File: src/rtl/coprocessor0_regfile_pkg.sv
// CP0 data types, register numbers and exception codes shared by the CP0
// register file, its timer and the writeback stage.
package coprocessor0_params;

  localparam int unsigned DATA_W = 32;
  localparam int unsigned REG_W  = 5;
  localparam int unsigned SEL_W  = 3;
  localparam int unsigned EXC_W  = 5;
  localparam int unsigned IP_W   = 8;

  localparam logic [REG_W-1:0] CP0_BADVADDR = 5'd8;
  localparam logic [REG_W-1:0] CP0_COUNT    = 5'd9;
  localparam logic [REG_W-1:0] CP0_COMPARE  = 5'd11;
  localparam logic [REG_W-1:0] CP0_STATUS   = 5'd12;
  localparam logic [REG_W-1:0] CP0_CAUSE    = 5'd13;
  localparam logic [REG_W-1:0] CP0_EPC      = 5'd14;

  localparam logic [EXC_W-1:0] EXC_INT  = 5'd0;
  localparam logic [EXC_W-1:0] EXC_ADEL = 5'd4;
  localparam logic [EXC_W-1:0] EXC_ADES = 5'd5;
  localparam logic [EXC_W-1:0] EXC_SYS  = 5'd8;
  localparam logic [EXC_W-1:0] EXC_BP   = 5'd9;
  localparam logic [EXC_W-1:0] EXC_RI   = 5'd10;
  localparam logic [EXC_W-1:0] EXC_OV   = 5'd12;

  // Bit positions of the mtc0-writable fields inside a raw write word
  localparam int unsigned STATUS_IE_BIT  = 0;
  localparam int unsigned STATUS_EXL_BIT = 1;
  localparam int unsigned STATUS_IM_LSB  = 8;
  localparam int unsigned CAUSE_IP_LSB   = 8;

  typedef struct packed {
    logic [8:0]    reserved_hi;
    logic          bev;
    logic [5:0]    reserved_mid;
    logic [IP_W-1:0] im;
    logic [5:0]    reserved_lo;
    logic          exl;
    logic          ie;
  } StatusData;

  typedef struct packed {
    logic             bd;
    logic             ti;
    logic [13:0]      reserved_hi;
    logic [IP_W-1:0]  ip;
    logic             reserved_mid;
    logic [EXC_W-1:0] exc_code;
    logic [1:0]       reserved_lo;
  } CauseData;

  typedef struct packed {
    logic [DATA_W-1:0] pc;
  } EPCData;

  typedef struct packed {
    logic [REG_W-1:0]  address_register;
    logic [SEL_W-1:0]  address_select;
    logic              write_enabled;
    logic [DATA_W-1:0] write_data;
    logic              exception_valid;
    logic              eret_flush;
    logic [EXC_W-1:0]  exception_code;
    logic              in_delay_slot;
    logic [DATA_W-1:0] exception_pc;
    logic [DATA_W-1:0] bad_vaddr;
  } WBToCP0Bus;

  function automatic logic is_addr_error(input logic [EXC_W-1:0] code);
    return (code == EXC_ADEL) || (code == EXC_ADES);
  endfunction

endpackage

File: src/rtl/coprocessor0_regfile_timer.sv
// CP0 Count/Compare timer: prescaled Count, Compare and the sticky timer
// interrupt (TI), which stays set until Compare is rewritten.
module coprocessor0_timer
  import coprocessor0_params::*;
#(
  parameter int unsigned COUNT_DIVIDE = 2
) (
  input  logic              clock,
  input  logic              reset,
  input  logic              count_write,
  input  logic              compare_write,
  input  logic [DATA_W-1:0] write_data,
  output logic [DATA_W-1:0] count,
  output logic [DATA_W-1:0] compare,
  output logic              timer_interrupt
);

  localparam int unsigned PRE_W = (COUNT_DIVIDE > 1) ? $clog2(COUNT_DIVIDE) : 1;
  localparam logic [PRE_W-1:0] PRE_LAST = PRE_W'(COUNT_DIVIDE - 1);

  logic [PRE_W-1:0] prescaler;

  // Software writes win over the free-running increment and the TI set
  always_ff @(posedge clock) begin
    if (reset) begin
      prescaler       <= '0;
      count           <= '0;
      compare         <= '0;
      timer_interrupt <= 1'b0;
    end else begin
      if (count_write) begin
        count     <= write_data;
        prescaler <= '0;
      end else if (prescaler == PRE_LAST) begin
        prescaler <= '0;
        count     <= count + 32'd1;
      end else begin
        prescaler <= prescaler + PRE_W'(1);
      end

      if (compare_write) begin
        compare         <= write_data;
        timer_interrupt <= 1'b0;
      end else if (count == compare) begin
        timer_interrupt <= 1'b1;
      end
    end
  end

endmodule

File: src/rtl/coprocessor0_regfile.sv
// CP0 register file: Status, Cause, EPC, BadVAddr and (with CP0_TIMER_EN
// defined) the Count/Compare timer; serves mfc0 reads and interrupt_pending.
module coprocessor0_regfile
  import coprocessor0_params::*;
#(
  parameter int unsigned HW_INT_NUM   = 6,
  parameter int unsigned COUNT_DIVIDE = 2
) (
  input  logic                  clock,
  input  logic                  reset,
  input  WBToCP0Bus             wb_bus,
  input  logic [HW_INT_NUM-1:0] hardware_interrupt,
  input  logic [REG_W-1:0]      read_register,
  input  logic [SEL_W-1:0]      read_select,
  output logic [DATA_W-1:0]     read_data,
  output StatusData             status,
  output CauseData              cause,
  output EPCData                epc,
  output logic                  interrupt_pending
);

  localparam int unsigned HW_MAX = 6;

  logic [HW_MAX-1:0]  hw_pad;
  logic [HW_MAX-1:0]  hw_ip;
  logic [1:0]         sw_ip;
  logic [IP_W-1:0]    status_im;
  logic               status_exl;
  logic               status_ie;
  logic               cause_bd;
  logic [EXC_W-1:0]   cause_exc;
  logic [DATA_W-1:0]  epc_q;
  logic [DATA_W-1:0]  badvaddr_q;
  logic [DATA_W-1:0]  count_value;
  logic [DATA_W-1:0]  compare_value;
  logic               timer_interrupt;

  // Absent interrupt lines read as 0 in Cause.IP
  for (genvar i = 0; i < HW_MAX; i++) begin : g_hw_pad
    if (i < HW_INT_NUM) begin : g_line
      assign hw_pad[i] = hardware_interrupt[i];
    end else begin : g_none
      assign hw_pad[i] = 1'b0;
    end
  end

  logic write_sel0;
  logic write_status;
  logic write_cause;
  logic write_epc;

  assign write_sel0   = wb_bus.write_enabled && (wb_bus.address_select == '0);
  assign write_status = write_sel0 && (wb_bus.address_register == CP0_STATUS);
  assign write_cause  = write_sel0 && (wb_bus.address_register == CP0_CAUSE);
  assign write_epc    = write_sel0 && (wb_bus.address_register == CP0_EPC);

`ifdef CP0_TIMER_EN
  logic write_count;
  logic write_compare;

  assign write_count   = write_sel0 && (wb_bus.address_register == CP0_COUNT);
  assign write_compare = write_sel0 && (wb_bus.address_register == CP0_COMPARE);

  coprocessor0_timer #(
    .COUNT_DIVIDE(COUNT_DIVIDE)
  ) u_timer (
    .clock          (clock),
    .reset          (reset),
    .count_write    (write_count),
    .compare_write  (write_compare),
    .write_data     (wb_bus.write_data),
    .count          (count_value),
    .compare        (compare_value),
    .timer_interrupt(timer_interrupt)
  );
`else
  logic unused_count_divide;

  assign count_value         = '0;
  assign compare_value       = '0;
  assign timer_interrupt     = 1'b0;
  assign unused_count_divide = (COUNT_DIVIDE == 0);
`endif

  // Exception owns Status/Cause/EPC for the cycle; eret owns Status only
  always_ff @(posedge clock) begin
    if (reset) begin
      hw_ip      <= '0;
      sw_ip      <= '0;
      status_im  <= '0;
      status_exl <= 1'b0;
      status_ie  <= 1'b0;
      cause_bd   <= 1'b0;
      cause_exc  <= '0;
      epc_q      <= '0;
      badvaddr_q <= '0;
    end else begin
      hw_ip <= hw_pad;
      if (wb_bus.exception_valid) begin
        if (!status_exl) begin
          epc_q    <= wb_bus.in_delay_slot ? (wb_bus.exception_pc - 32'd4)
                                           : wb_bus.exception_pc;
          cause_bd <= wb_bus.in_delay_slot;
        end
        cause_exc  <= wb_bus.exception_code;
        status_exl <= 1'b1;
        if (is_addr_error(wb_bus.exception_code)) begin
          badvaddr_q <= wb_bus.bad_vaddr;
        end
      end else begin
        if (wb_bus.eret_flush) begin
          status_exl <= 1'b0;
        end else if (write_status) begin
          status_im  <= wb_bus.write_data[STATUS_IM_LSB +: IP_W];
          status_exl <= wb_bus.write_data[STATUS_EXL_BIT];
          status_ie  <= wb_bus.write_data[STATUS_IE_BIT];
        end
        if (write_cause) begin
          sw_ip <= wb_bus.write_data[CAUSE_IP_LSB +: 2];
        end
        if (write_epc) begin
          epc_q <= wb_bus.write_data;
        end
      end
    end
  end

  // Architectural views assembled from the registered fields
  always_comb begin
    status       = '0;
    status.bev   = 1'b1;
    status.im    = status_im;
    status.exl   = status_exl;
    status.ie    = status_ie;

    cause          = '0;
    cause.bd       = cause_bd;
    cause.ti       = timer_interrupt;
    cause.ip       = {hw_ip[5] | timer_interrupt, hw_ip[4:0], sw_ip};
    cause.exc_code = cause_exc;

    epc    = '0;
    epc.pc = epc_q;
  end

  assign interrupt_pending = (|(cause.ip & status.im)) & status.ie & ~status.exl;

  always_comb begin
    read_data = '0;
    if (read_select == '0) begin
      case (read_register)
        CP0_BADVADDR: read_data = badvaddr_q;
        CP0_COUNT:    read_data = count_value;
        CP0_COMPARE:  read_data = compare_value;
        CP0_STATUS:   read_data = DATA_W'(status);
        CP0_CAUSE:    read_data = DATA_W'(cause);
        CP0_EPC:      read_data = epc_q;
        default:      read_data = '0;
      endcase
    end
  end

endmodule

File: config.mk
export PLATFORM = asap7
export DESIGN_NAME = coprocessor0_regfile
export DESIGN_NICKNAME = d
export VERILOG_FILES = /design/src/rtl/coprocessor0_regfile_pkg.sv /design/src/rtl/coprocessor0_regfile_timer.sv /design/src/rtl/coprocessor0_regfile.sv
export SDC_FILE = /design/constraint.sdc
export NUM_CORES = 1
export LEC_CHECK = 0
export ABC_AREA = 1
export BUFFER_PORTS_ARGS = -buffer_cell BUFx4_ASAP7_75t_R
export CAP_MARGIN = 20
export CORE_ASPECT_RATIO = 1.2
export CORE_MARGIN = 0.5
export CORE_UTILIZATION = 50
export CORNER = TC
export CTS_CLUSTER_DIAMETER = 5
export DETAILED_ROUTE_END_ITERATION = 16
export GPL_TIMING_DRIVEN = 0
export PLACE_DENSITY = 0.79
export SLEW_MARGIN = 20
export SYNTH_ARGS = -nofsm -noshare
export SYNTH_HDL_FRONTEND = slang
export SYNTH_SLANG_ARGS = --single-unit
export TNS_END_PERCENT = 50
File: constraint.sdc
# times in ps, capacitances in fF
create_clock -name clock -period 410 [get_ports clock]
set_input_delay 82 -clock clock [delete_from_list [all_inputs] [get_ports clock]]
set_output_delay 82 -clock clock [all_outputs]
set_load 1 [all_outputs]
Yosys cells after proc, flatten, opt, wreduce, memory -nomap -nowiden
Cells that the tools add are included.

$add $sub $neg: 1. Multiplexer cells: 9. Equal/unequal tests: 10. Reductions and logical operators: 15. Order comparisons: 0. Divide/modulo/power cells: 0. Bitwise gates (word level): 6. Shifts and indexed selects: 0. Multipliers: 0.

Operators by type and width (count): $mux 32 (5); $pmux 32 s4 (1); $eq 5x4->1 const B (7); $sub 32x3->32 const B (1); $eq 5x3->1 const B (2); $and 8x8->8 (1); $reduce_and 2->1 (4); $reduce_or 8->1 (1); $logic_not 3->1 (2); $logic_and 1x1->1 (4); $mux 1 (3); $not 1->1 (3); $reduce_and 3->1 (1); $reduce_bool 3->1 (1); $and 1x1->1 (2); $ne 2x2->1 const B (1); $reduce_bool 2->1 (1); $logic_or 1x1->1 (1).

Input port bits: 129. Word-level logic and storage cells: 50. Memories: 0. Bits in read-only memories: 0. Output and inout bits: 129. Register bits: 88. Memory bits (writable): 0. Bits in latches: 0.

Longest topological paths before layout
Gate-level depths: netlist of run 1.

Depth after elaboration: 6. Mapped depth: 11. Depth with buffers taken out: 9.

Least setup slack after synthesis of run 1
OpenSTA, ideal clock, no wires.

Path kind: in2out. Start: in read_register[0]. End: out read_data[16]. Stages: 8. Setup slack: 77.1 ps. Path buffers: 3. Arrival: 250.9 ps. Required time: 328.0 ps. Path through: NOR2x1 > AND4x1 > BUFx2 > NOR2x1 > AO21x1 > BUFx2 > BUFx3 > NOR2x1.

Word-level cells in the longest chain between the ends: 3. Elaborated cells between the ends (all ways): 6. Those cells by class: eq/ne (4); mux (2).

Ends and longest elaborated chain: start: declaration (RTL line coprocessor0_regfile.sv:13) `input logic [REG_W-1:0] read_register,`; $eq 5x4->1 (RTL line coprocessor0_regfile.sv:151) `case (read_register)`; $pmux 32 s4 (*) (RTL line coprocessor0_regfile.sv:151); $mux 32 (*) (RTL line coprocessor0_regfile.sv:150) `if (read_select == '0) begin`; end: declaration (RTL line coprocessor0_regfile.sv:15) `output logic [DATA_W-1:0] read_data,`.

Every way passes the cells marked *; elsewhere a longest branch is shown, timed or not.

Worst setup path after layout of run 1
Start: in read_register[1]. End: out read_data[31].

The elaborated chain is that of the path after synthesis.

==> results.ini, run 1 <==
[status]
outcome=completed

[pwr]
ir_drop_mv=1.85
p_leak_nw=115
powerDensity_nw_per_um2=4850

[synthesis]
dominantRegCellSynth=DFFHQNx1
synth.largest_area_cell=DFFHQNx1
syn_area_um2=93.3
synth.area.top_cells=DFFHQNx1 28%, NAND2x1 8.3%, AOI22x1 8.1%, INVx1 7.6%, AOI21x1 7.4%
syn_inst=835
synthArstFlopShare_pct=0
yosysSeqAreaShare_pct=27.5
synth_top_cell_area_share_pct=27.5
synthDistinctLibCells=38
ys_ff_latch=88
avgSynthCellArea_um2=0.112
yosysWarnings=1

[detailed_routing]
drt_wl_total_mm=2.30
wire_per_inst_um=1.89
vias=7737
firstDrtPassIters=4
via_per_inst=6.37
drc_errors=0
first_iter_violations=112
ant_nets=0

[grt]
grt_usage_pct=13.0
grt_pass1_wl_mm=3.56
grt_pass1_vias=7273
grt_overflow_total=0
grt_max_degree=14

[timing]
fin_ws_ps=10.6
finClkSkew_ps=3.83
rsz0062_at_grt=false
period_share_pct=97.4
drv_slew=0
timing.slew.headroom_pct=74.0
setup_viol=0
hold_viol_final=0
layout_min_cycle_time_ps=399
tightest_slew_ps=83.1
max_freq_mhz=2500
tns_ps=0

[clocking]
cts_setup_buffers=0
cts_max_level=3
cts.path.max_buffers=2
ctsHoldBuffers=0
cts_tree=done
cts_root_buffer=BUFx4
insertion_delay_ps=64
cts_sinks=88
post_cts_resized=0
path_clk_slew_ps=26
cts_buffers=9

[worst_setup_path]
arrival_ps=317
cp-startpoint=read_register[1]
path_class=primary input to primary output
endpoint=read_data[31]
reg2reg_to=epc[29]
crit_cells=10
rrSetupSlack_ps=166
startpoint_type=primary input
critPathMaxFanout=10
cp_top_family=buffers and inverters
reg2reg_depth=7
cp_cell_sequence=BUFx4, INVx1, AND4x1, AND2x2, INVx1, AO21x1, BUFx2, BUFx4f, AOI21x1, BUFx4
required_ps=328
cpMaxStageDelayCell=AND2x2
path_buf_inv=6
max_stage_delay_ps=34
r2r-start=status_exl
cp-end-kind=primary output

[cells_and_area]
fill_cells=1088
antenna_cells=0
syn_to_final_growth_pct=30.7
nets=1230
drive_gt1_share_pct=41.7

[floorplanning]
core_area_um2=184
placementRows=55
initial_core_util_pct=50.6
die_x_um=13.5
die_h_um=16.0
ios=258
dieArea_um2=215

[placement]
dp_hpwl_mm=1.95
pre_cts_slack_ps=9.52
place_congestion=0.567
port-buffer-count=217

[job]
drv_cap=0

[min_path]
hold_path_class=primary input to flop

[cell type report]
| type | instances | area [um2] | share of cell area, % |
|---|---|---|---|
| clock inverters | 2 | 0.146 | 0.120 |
| multi-input cells | 485 | 52.7 | 43.2 |
| flip-flops and latches | 88 | 25.7 | 21.0 |
| clock buffers | 13 | 1.47 | 1.21 |
| plain buffers | 88 | 7.14 | 5.86 |
| tie cells | 40 | 1.75 | 1.43 |
| well taps | 110 | 3.21 | 2.63 |
| inverters | 172 | 7.67 | 6.29 |
| repair buffers | 217 | 22.1 | 18.2 |
[cell usage after synthesis (all sizes together), types with 10 or more instances]
master / instances
AOI21: 59
OAI21: 24
NOR2: 69
NAND2: 95
OA21: 33
AND2: 37
OA211: 34
AND3: 10
AO21: 27
INV: 172
DFFHQN: 88
BUF: 88
AOI22: 52
[state kept, by name, indices dropped and copies added (netlist names)]
register,cells
badvaddr_q,32
cause_exc,5
cause_bd,1
status_ie,1
status_exl,1
epc,32
status_im,8
hw_ip,6
sw_ip,2
[worst register-to-register path, stage delays in order (launching register included)]
cell and delay, ps:
DFFHQNx1 66, NAND2x1 50, NAND2x2 25, INVx3 15, BUFx6f 23, BUFx12f 24
NAND2x1 15, AOI21x1 12
[power breakdown]
group	leakage [nW]	internal [W]	total, W	switching (W)
clock	1.98	0.0000667	0.000150	0.0000837
combinational	93.7	0.0000849	0.000169	0.0000836
sequential	19.6	0.000267	0.000272	0.00000514
[placed cells by master, fill, tap and decap left out, drive strengths merged, types with 4 or more instances in the layout]
master | Yosys | routed
AO21 | 27 | 27
NAND2 | 95 | 95
AND3 | 10 | 10
OA21 | 33 | 33
NAND3 | 8 | 8
OA211 | 34 | 34
NOR3 | 7 | 7
TIELO | 1 | 39
XNOR2 | 4 | 4
INV | 172 | 174
NOR2 | 69 | 69
AOI22 | 52 | 52
AND2 | 37 | 37
OAI21 | 24 | 24
XOR2 | 8 | 8
OR3 | 6 | 6
AOI21 | 59 | 59
DFFHQN | 88 | 88
BUF | 88 | 318
[worst min path at each step]
stage	from	to	slack (ps)	cells after the start
5_1_grt	hardware_interrupt[2]	hw_ip[2]	37	2
2_1_floorplan	epc[2]	epc[2]	51	1
3_5_place_dp	epc[1]	epc[1]	54	1
4_1_cts	hardware_interrupt[4]	hw_ip[4]	40	2
3_3_place_gp	epc[3]	epc[3]	53	1
6_report	hardware_interrupt[1]	hw_ip[1]	42	2
[routing by layer]
layer  vias to the layer above  GRT usage (%)  routed length, um
M7                           -              0                  0
M6                           0              0                  0
M5                           0           3.81                100
M4                         162           2.46                194
M3                         505           28.0               1170
M2                        3966           28.6                826
M1                        3104              -                  -
[cell families (layout without fill, tap and decap cells)]
family	after synthesis	in the layout	share of synthesized area [%]
other	2	40	0.0938
AND/OR/NAND/NOR	237	237	24.5
XOR/XNOR	12	12	2.08
AO/OA/AOI/OAI	236	236	30.0
buffers and inverters	260	492	15.9
flip-flops	88	88	27.5
[per-stage QoR]
step,hold WS (ps),util (%),cell area [um2],cells,power (W)
after detailed placement,54.0,65.2,120,1200,0.000451
after global routing,37.2,66.1,122,1215,0.000606
after floorplan,51.4,-,94.9,873,0.000381
after CTS,40.4,66.1,122,1215,0.000591
final,41.7,66.1,122,1215,0.000591
after global placement,52.9,65.2,120,1200,0.000450
Power figures use the tool's default switching activity.
==> inputs of run 2 (changes only) <==
--- a/config.mk
+++ b/config.mk
@@ -6,7 +6,7 @@
 export NUM_CORES = 1
 export LEC_CHECK = 0
 export ABC_AREA = 1
-export BUFFER_PORTS_ARGS = -buffer_cell BUFx4_ASAP7_75t_R
+export BUFFER_PORTS_ARGS = -buffer_cell BUFx2_ASAP7_75t_R
 export CAP_MARGIN = 20
 export CORE_ASPECT_RATIO = 1.2
 export CORE_MARGIN = 0.5
@@ -16,6 +16,7 @@
 export DETAILED_ROUTE_END_ITERATION = 16
 export GPL_TIMING_DRIVEN = 0
 export PLACE_DENSITY = 0.79
+export SETUP_SLACK_MARGIN = 15.0
 export SLEW_MARGIN = 20
 export SYNTH_ARGS = -nofsm -noshare
 export SYNTH_HDL_FRONTEND = slang
==> run 2 against run 1 <==
Against the previous run:
- hold slack worse by 11 ps
- first-iteration DRC count down 9.8%
- fmax increased by 3.2%
- utilization down 3.0 points
- register-to-register slack hardly changed
- non-clock buffer count did not move
- wire length decreased by 1.1%
- combinational power down 11%
- largest cell class unchanged
- largest power group unchanged
- highest routed layer unchanged
==> results.ini, run 2 (synthesis results as in run 1) <==
[clocking]
cts_max_level=3  ; unchanged
cts_root_buffer=BUFx4
ctsHoldBuffers=0  ; unchanged
cts_buffers=9  ; unchanged
cts.path.max_buffers=2  ; unchanged
cts_setup_buffers=0  ; unchanged
path_clk_slew_ps=30  ; +4 ps
post_cts_resized=0  ; unchanged
insertion_delay_ps=65  ; +2 ps
cts_sinks=88  ; unchanged
cts_tree=done

[job]
drv_cap=0  ; unchanged

[timing]
finClkSkew_ps=3.98  ; +0.150 ps
hold_viol_final=0  ; unchanged
finalHoldWorstSlack_ps=30.5  ; -11.2 ps
rsz0062_at_grt=false
tns_ps=0  ; unchanged
setup_viol=0  ; unchanged
layout_min_cycle_time_ps=387  ; -12.4 ps
max_freq_mhz=2580  ; +3.2%
period_share_pct=94.4  ; -3.0 points
tightest_slew_ps=85.3  ; +2.17 ps
timing.slew.headroom_pct=73.4  ; -0.68 points
fin_ws_ps=23.1  ; +12.4 ps
drv_slew=0  ; unchanged

[grt]
use_m2_pct=27.9  ; -0.72 points
grt_max_degree=16  ; +2
grt_busiest_layer=M2
grt_pass1_vias=7395  ; +1.7%
m4_usage_pct=2.76  ; +0.30 points
grt_overflow_total=0  ; unchanged
grt_pass1_wl_mm=3.54  ; -0.59%
grtUsagem3_pct=27.7  ; -0.39 points
grt_usage_pct=12.9  ; -0.083 points

[min_path]
hold_path_class=primary input to flop

[cells_and_area]
antenna_cells=0  ; unchanged
stdcell_count=1216  ; +0.082%
utilization_pct=63.1  ; -3.0 points
drive_gt1_share_pct=41.8  ; +0.053 points
nets=1230  ; unchanged
syn_to_final_growth_pct=24.7
final_common_cell=BUFx2
layout_common_cells=289 x BUFx2, 163 x INVx1, 89 x NAND2x1

[floorplanning]
placementRows=55  ; unchanged
dieArea_um2=215  ; unchanged
initial_core_util_pct=50.6  ; unchanged
ios=258  ; unchanged
core_area_um2=184  ; unchanged
die_h_um=16.0  ; unchanged
die_x_um=13.5  ; unchanged

[pwr]
ir_drop_mv=2.12  ; +15%
powerDensity_nw_per_um2=5290  ; +9.1%
p_leak_nw=103  ; -11%

[detailed_routing]
wire_per_inst_um=1.87  ; -1.2%
drc_errors=0  ; unchanged
ant_nets=0  ; unchanged
via_per_inst=6.42  ; +0.83%
vias=7808  ; +0.92%
firstDrtPassIters=5  ; +1
first_iter_violations=101  ; -9.8%
drt_wl_total_mm=2.27  ; -1.1%

[status]
outcome=completed

[placement]
dp.cells=1200  ; unchanged
place_congestion=0.570  ; +0.56%
port-buffer-count=217  ; unchanged
dp_hpwl_mm=1.94  ; -0.85%
pre_cts_slack_ps=20.7  ; +11.1 ps

[worst_setup_path]
cp-end-kind=primary output
path_class=primary input to primary output
startpoint_type=primary input
arrival_ps=305  ; -12 ps
required_ps=328  ; about the same
critPathMaxFanout=10  ; unchanged

## run 2: cell types whose count changed in the layout (fill, tap and decap cells not counted)
cell / before / now
INVx3: 3 / 2
BUFx4: 226 / 9
AND2x2: 37 / 36
AND2x4: 0 / 1
BUFx24: 0 / 1
INVx6: 0 / 2
BUFx2: 74 / 289
BUFx10: 2 / 3
## run 2: final timing paths
| path | depth (start not counted) | slack [ps] | from | end |
|---|---|---|---|---|
| min | 2 | 31 | hardware_interrupt[2] | hw_ip[2] |
| max reg2reg | 7 | 166 | status_exl | epc[30] |
| max | 10 | 23 | read_register[0] | read_data[17] |
| min reg2reg | 1 | 53 | epc[2] | epc[2] |
## run 2: cell type report
type,count,area [um2]
timing repair buffer,217,15.8
clock buffer,13,1.97
fill,1116,68.1
buffer,88,7.14
multi-input combinational,485,52.8
inverter,172,7.67
sequential,88,25.7
tie,40,1.75
clock inverter,3,0.306
tap,110,3.21
## run 2: per-stage QoR
| step | area (um2) | total power (W) |
|---|---|---|
| global placement | 114 | 0.000432 |
| CTS | 116 | 0.000615 |
| finish | 116 | 0.000615 |
| floorplan | 94.9 | 0.000381 |
| global route | 116 | 0.000630 |
| detailed placement | 114 | 0.000433 |
## run 2: worst max-delay path, cell delays in order
cell,delay [ps]
BUFx2,17
NOR2x1,14
AND4x1,30
BUFx3,25
NOR2x1,12
AO21x1,22
BUFx2,25
BUFx3,33
NOR2x1,19
BUFx2,22
## run 2: power breakdown
group | internal, W | switching (W) | total, W
registers | 0.000266 | 0.00000519 | 0.000272
logic | 0.0000670 | 0.0000838 | 0.000151
clock network | 0.0000988 | 0.0000939 | 0.000193
## run 2: per-layer routing
layer  vias up  wire length [um]  part of all wire (%)
M7           -                 0                     0
M6           0                 0                     0
M5           0               119                   5.2
M4         177               206                   9.1
M3         533              1150                    51
M2        3993               796                    35
M1        3105                 -                     -
==> inputs of run 3 (changes only) <==
--- a/config.mk
+++ b/config.mk
@@ -7,7 +7,7 @@
 export LEC_CHECK = 0
 export ABC_AREA = 1
 export BUFFER_PORTS_ARGS = -buffer_cell BUFx2_ASAP7_75t_R
-export CAP_MARGIN = 20
+export CAP_MARGIN = 15
 export CORE_ASPECT_RATIO = 1.2
 export CORE_MARGIN = 0.5
 export CORE_UTILIZATION = 50
@@ -15,7 +15,7 @@
 export CTS_CLUSTER_DIAMETER = 5
 export DETAILED_ROUTE_END_ITERATION = 16
 export GPL_TIMING_DRIVEN = 0
-export PLACE_DENSITY = 0.79
+export PLACE_DENSITY_LB_ADDON = 0.3
 export SETUP_SLACK_MARGIN = 15.0
 export SLEW_MARGIN = 20
 export SYNTH_ARGS = -nofsm -noshare
==> constraint.sdc (replaced) <==
# times in ps, capacitances in fF
create_clock -name clock -period 390 [get_ports clock]
set_input_delay 78 -clock clock [delete_from_list [all_inputs] [get_ports clock]]
set_output_delay 78 -clock clock [all_outputs]
set_load 1 [all_outputs]
==> run 3 against run 2 <==
Against the previous run:
- sequential cell count is the same
- final cell count did not move
- design area down 0.51%
- largest power group unchanged
==> results.ini, run 3 (synthesis results as in run 1) <==
[min_path]
hold_path_class=primary input to flop
hold_start=hardware_interrupt[2]

[detailed_routing]
ant_nets=0  ; unchanged
vias=7690  ; -1.5%
first_iter_violations=91  ; -9.9%
drt_wl_total_mm=2.24  ; -1.3%
firstDrtPassIters=4  ; -1
drc_errors=0  ; unchanged
via_per_inst=6.32  ; -1.5%
wire_per_inst_um=1.84  ; -1.3%

[worst_setup_path]
cp-startpoint=read_register[0]
path_class=primary input to primary output
arrival_ps=296  ; -9 ps
cp-end-kind=primary output
r2r-start=status_exl
critPathMaxFanout=10  ; unchanged
startpoint_type=primary input
required_ps=312  ; -16 ps

[cells_and_area]
antenna_cells=0  ; unchanged
nets=1230  ; unchanged
fin_area_um2=116  ; -0.51%
stdcell_count=1216  ; unchanged
utilization_pct=62.7  ; -0.32 points
drive_gt1_share_pct=41.8  ; unchanged
layout_common_cells=289 x BUFx2, 163 x INVx1, 89 x NAND2x1
syn_to_final_growth_pct=24.1
final_common_cell=BUFx2

[timing]
drv_slew=0  ; unchanged
hold_viol_final=0  ; unchanged
tns_ps=0  ; unchanged
timing.slew.headroom_pct=72.1  ; -1.2 points
layout_min_cycle_time_ps=374
setup_viol=0  ; unchanged
period_share_pct=95.9
rsz0062_at_grt=true
finClkSkew_ps=3.89  ; -0.0890 ps
tightest_slew_ps=89.2  ; +3.90 ps
max_freq_mhz=2670

[pwr]
ir_drop_mv=1.70  ; -20%
powerDensity_nw_per_um2=5170  ; -2.2%
p_leak_nw=102  ; -0.78%
power_w=0.000599  ; -2.7%

[grt]
grt_usage_pct=12.7  ; -0.19 points
grt_pass1_vias=7246  ; -2.0%
grt_overflow_total=0  ; unchanged
grt_pass1_wl_mm=3.49  ; -1.4%
grt_max_degree=16  ; unchanged

[clocking]
cts.path.max_buffers=2  ; unchanged
cts_sinks=88  ; unchanged
ctsHoldBuffers=0  ; unchanged
cts_tree=done
cts_max_level=3  ; unchanged
cts_root_buffer=BUFx4
insertion_delay_ps=65  ; about the same
cts_buffers=9  ; unchanged
cts_setup_buffers=0  ; unchanged
path_clk_slew_ps=30  ; about the same

[floorplanning]
ios=258  ; unchanged
die_h_um=16.0  ; unchanged
dieArea_um2=215  ; unchanged
initial_core_util_pct=50.6  ; unchanged
die_x_um=13.5  ; unchanged
core_area_um2=184  ; unchanged
placementRows=55  ; unchanged

[job]
drv_cap=0  ; unchanged

[placement]
dp_hpwl_mm=1.91  ; -1.3%
dp.cells=1200  ; unchanged
port-buffer-count=217  ; unchanged
placed_area_um2=114  ; unchanged
place_congestion=0.586  ; +2.7%

[status]
outcome=completed

-- run 3: cell types whose count changed in the layout (fill, tap and decap cells not counted), sizes merged --
cell  before  now
BUF      318  315
INV      175  178
-- run 3: final cells by class --
cell class | count | area (um2)
plain buffers | 88 | 7.26
flip-flops and latches | 88 | 25.7
repair buffers | 217 | 15.8
multi-input cells | 485 | 52.8
clock buffers | 10 | 1.04
clock inverters | 6 | 0.525
tie cells | 40 | 1.75
well taps | 110 | 3.21
fillers | 1110 | 68.7
inverters | 172 | 7.67
-- run 3: final timing paths --
| check | to | slack, ps | cells after the start |
|---|---|---|---|
| max reg2reg | epc[29] | 144 | 7 |
| min reg2reg | epc[3] | 52 | 1 |
| max | read_data[8] | 16 | 10 |
| min | hw_ip[2] | 27 | 2 |
-- run 3: timing repair --
action	in CTS	in global routing
cloned	0	0
gates resized for setup	6	0
setup endpoints to repair	29	12
-- run 3: worst max-delay path, cell delays in order --
cell and delay (ps):
BUFx2 17, NOR2x1 14, AND4x1 31, BUFx3 25, NOR2x1 11, AO21x1 22, BUFx2 27, BUFx6f 28
AOI21x1 17, BUFx2 21
-- run 3: report_power, final --
| part | internal [W] | switching [W] |
|---|---|---|
| Combinational | 0.0000705 | 0.0000875 |
| Sequential | 0.000280 | 0.00000540 |
| Clock | 0.0000545 | 0.000101 |
| Total | 0.000405 | 0.000193 |
-- run 3: per-layer routing --
| metal | GRT usage (%) | vias up | wire length [um] |
|---|---|---|---|
| M2 | 28.8 | 3916 | 810 |
| M3 | 26.1 | 508 | 1090 |
| M4 | 3.02 | 160 | 226 |
| M6 | 0 | 0 | 0 |
| M5 | 4.13 | 0 | 112 |
| M7 | 0 | - | 0 |
| M1 | - | 3106 | - |
-- run 3: metrics by stage --
step	worst slack (ps)	hold slack (ps)
2_1_floorplan	65.1	51.4
3_3_place_gp	9.52	52.6
3_5_place_dp	9.64	53.0
4_1_cts	17.8	26.9
5_1_grt	11.8	23.9
6_report	15.8	27.2
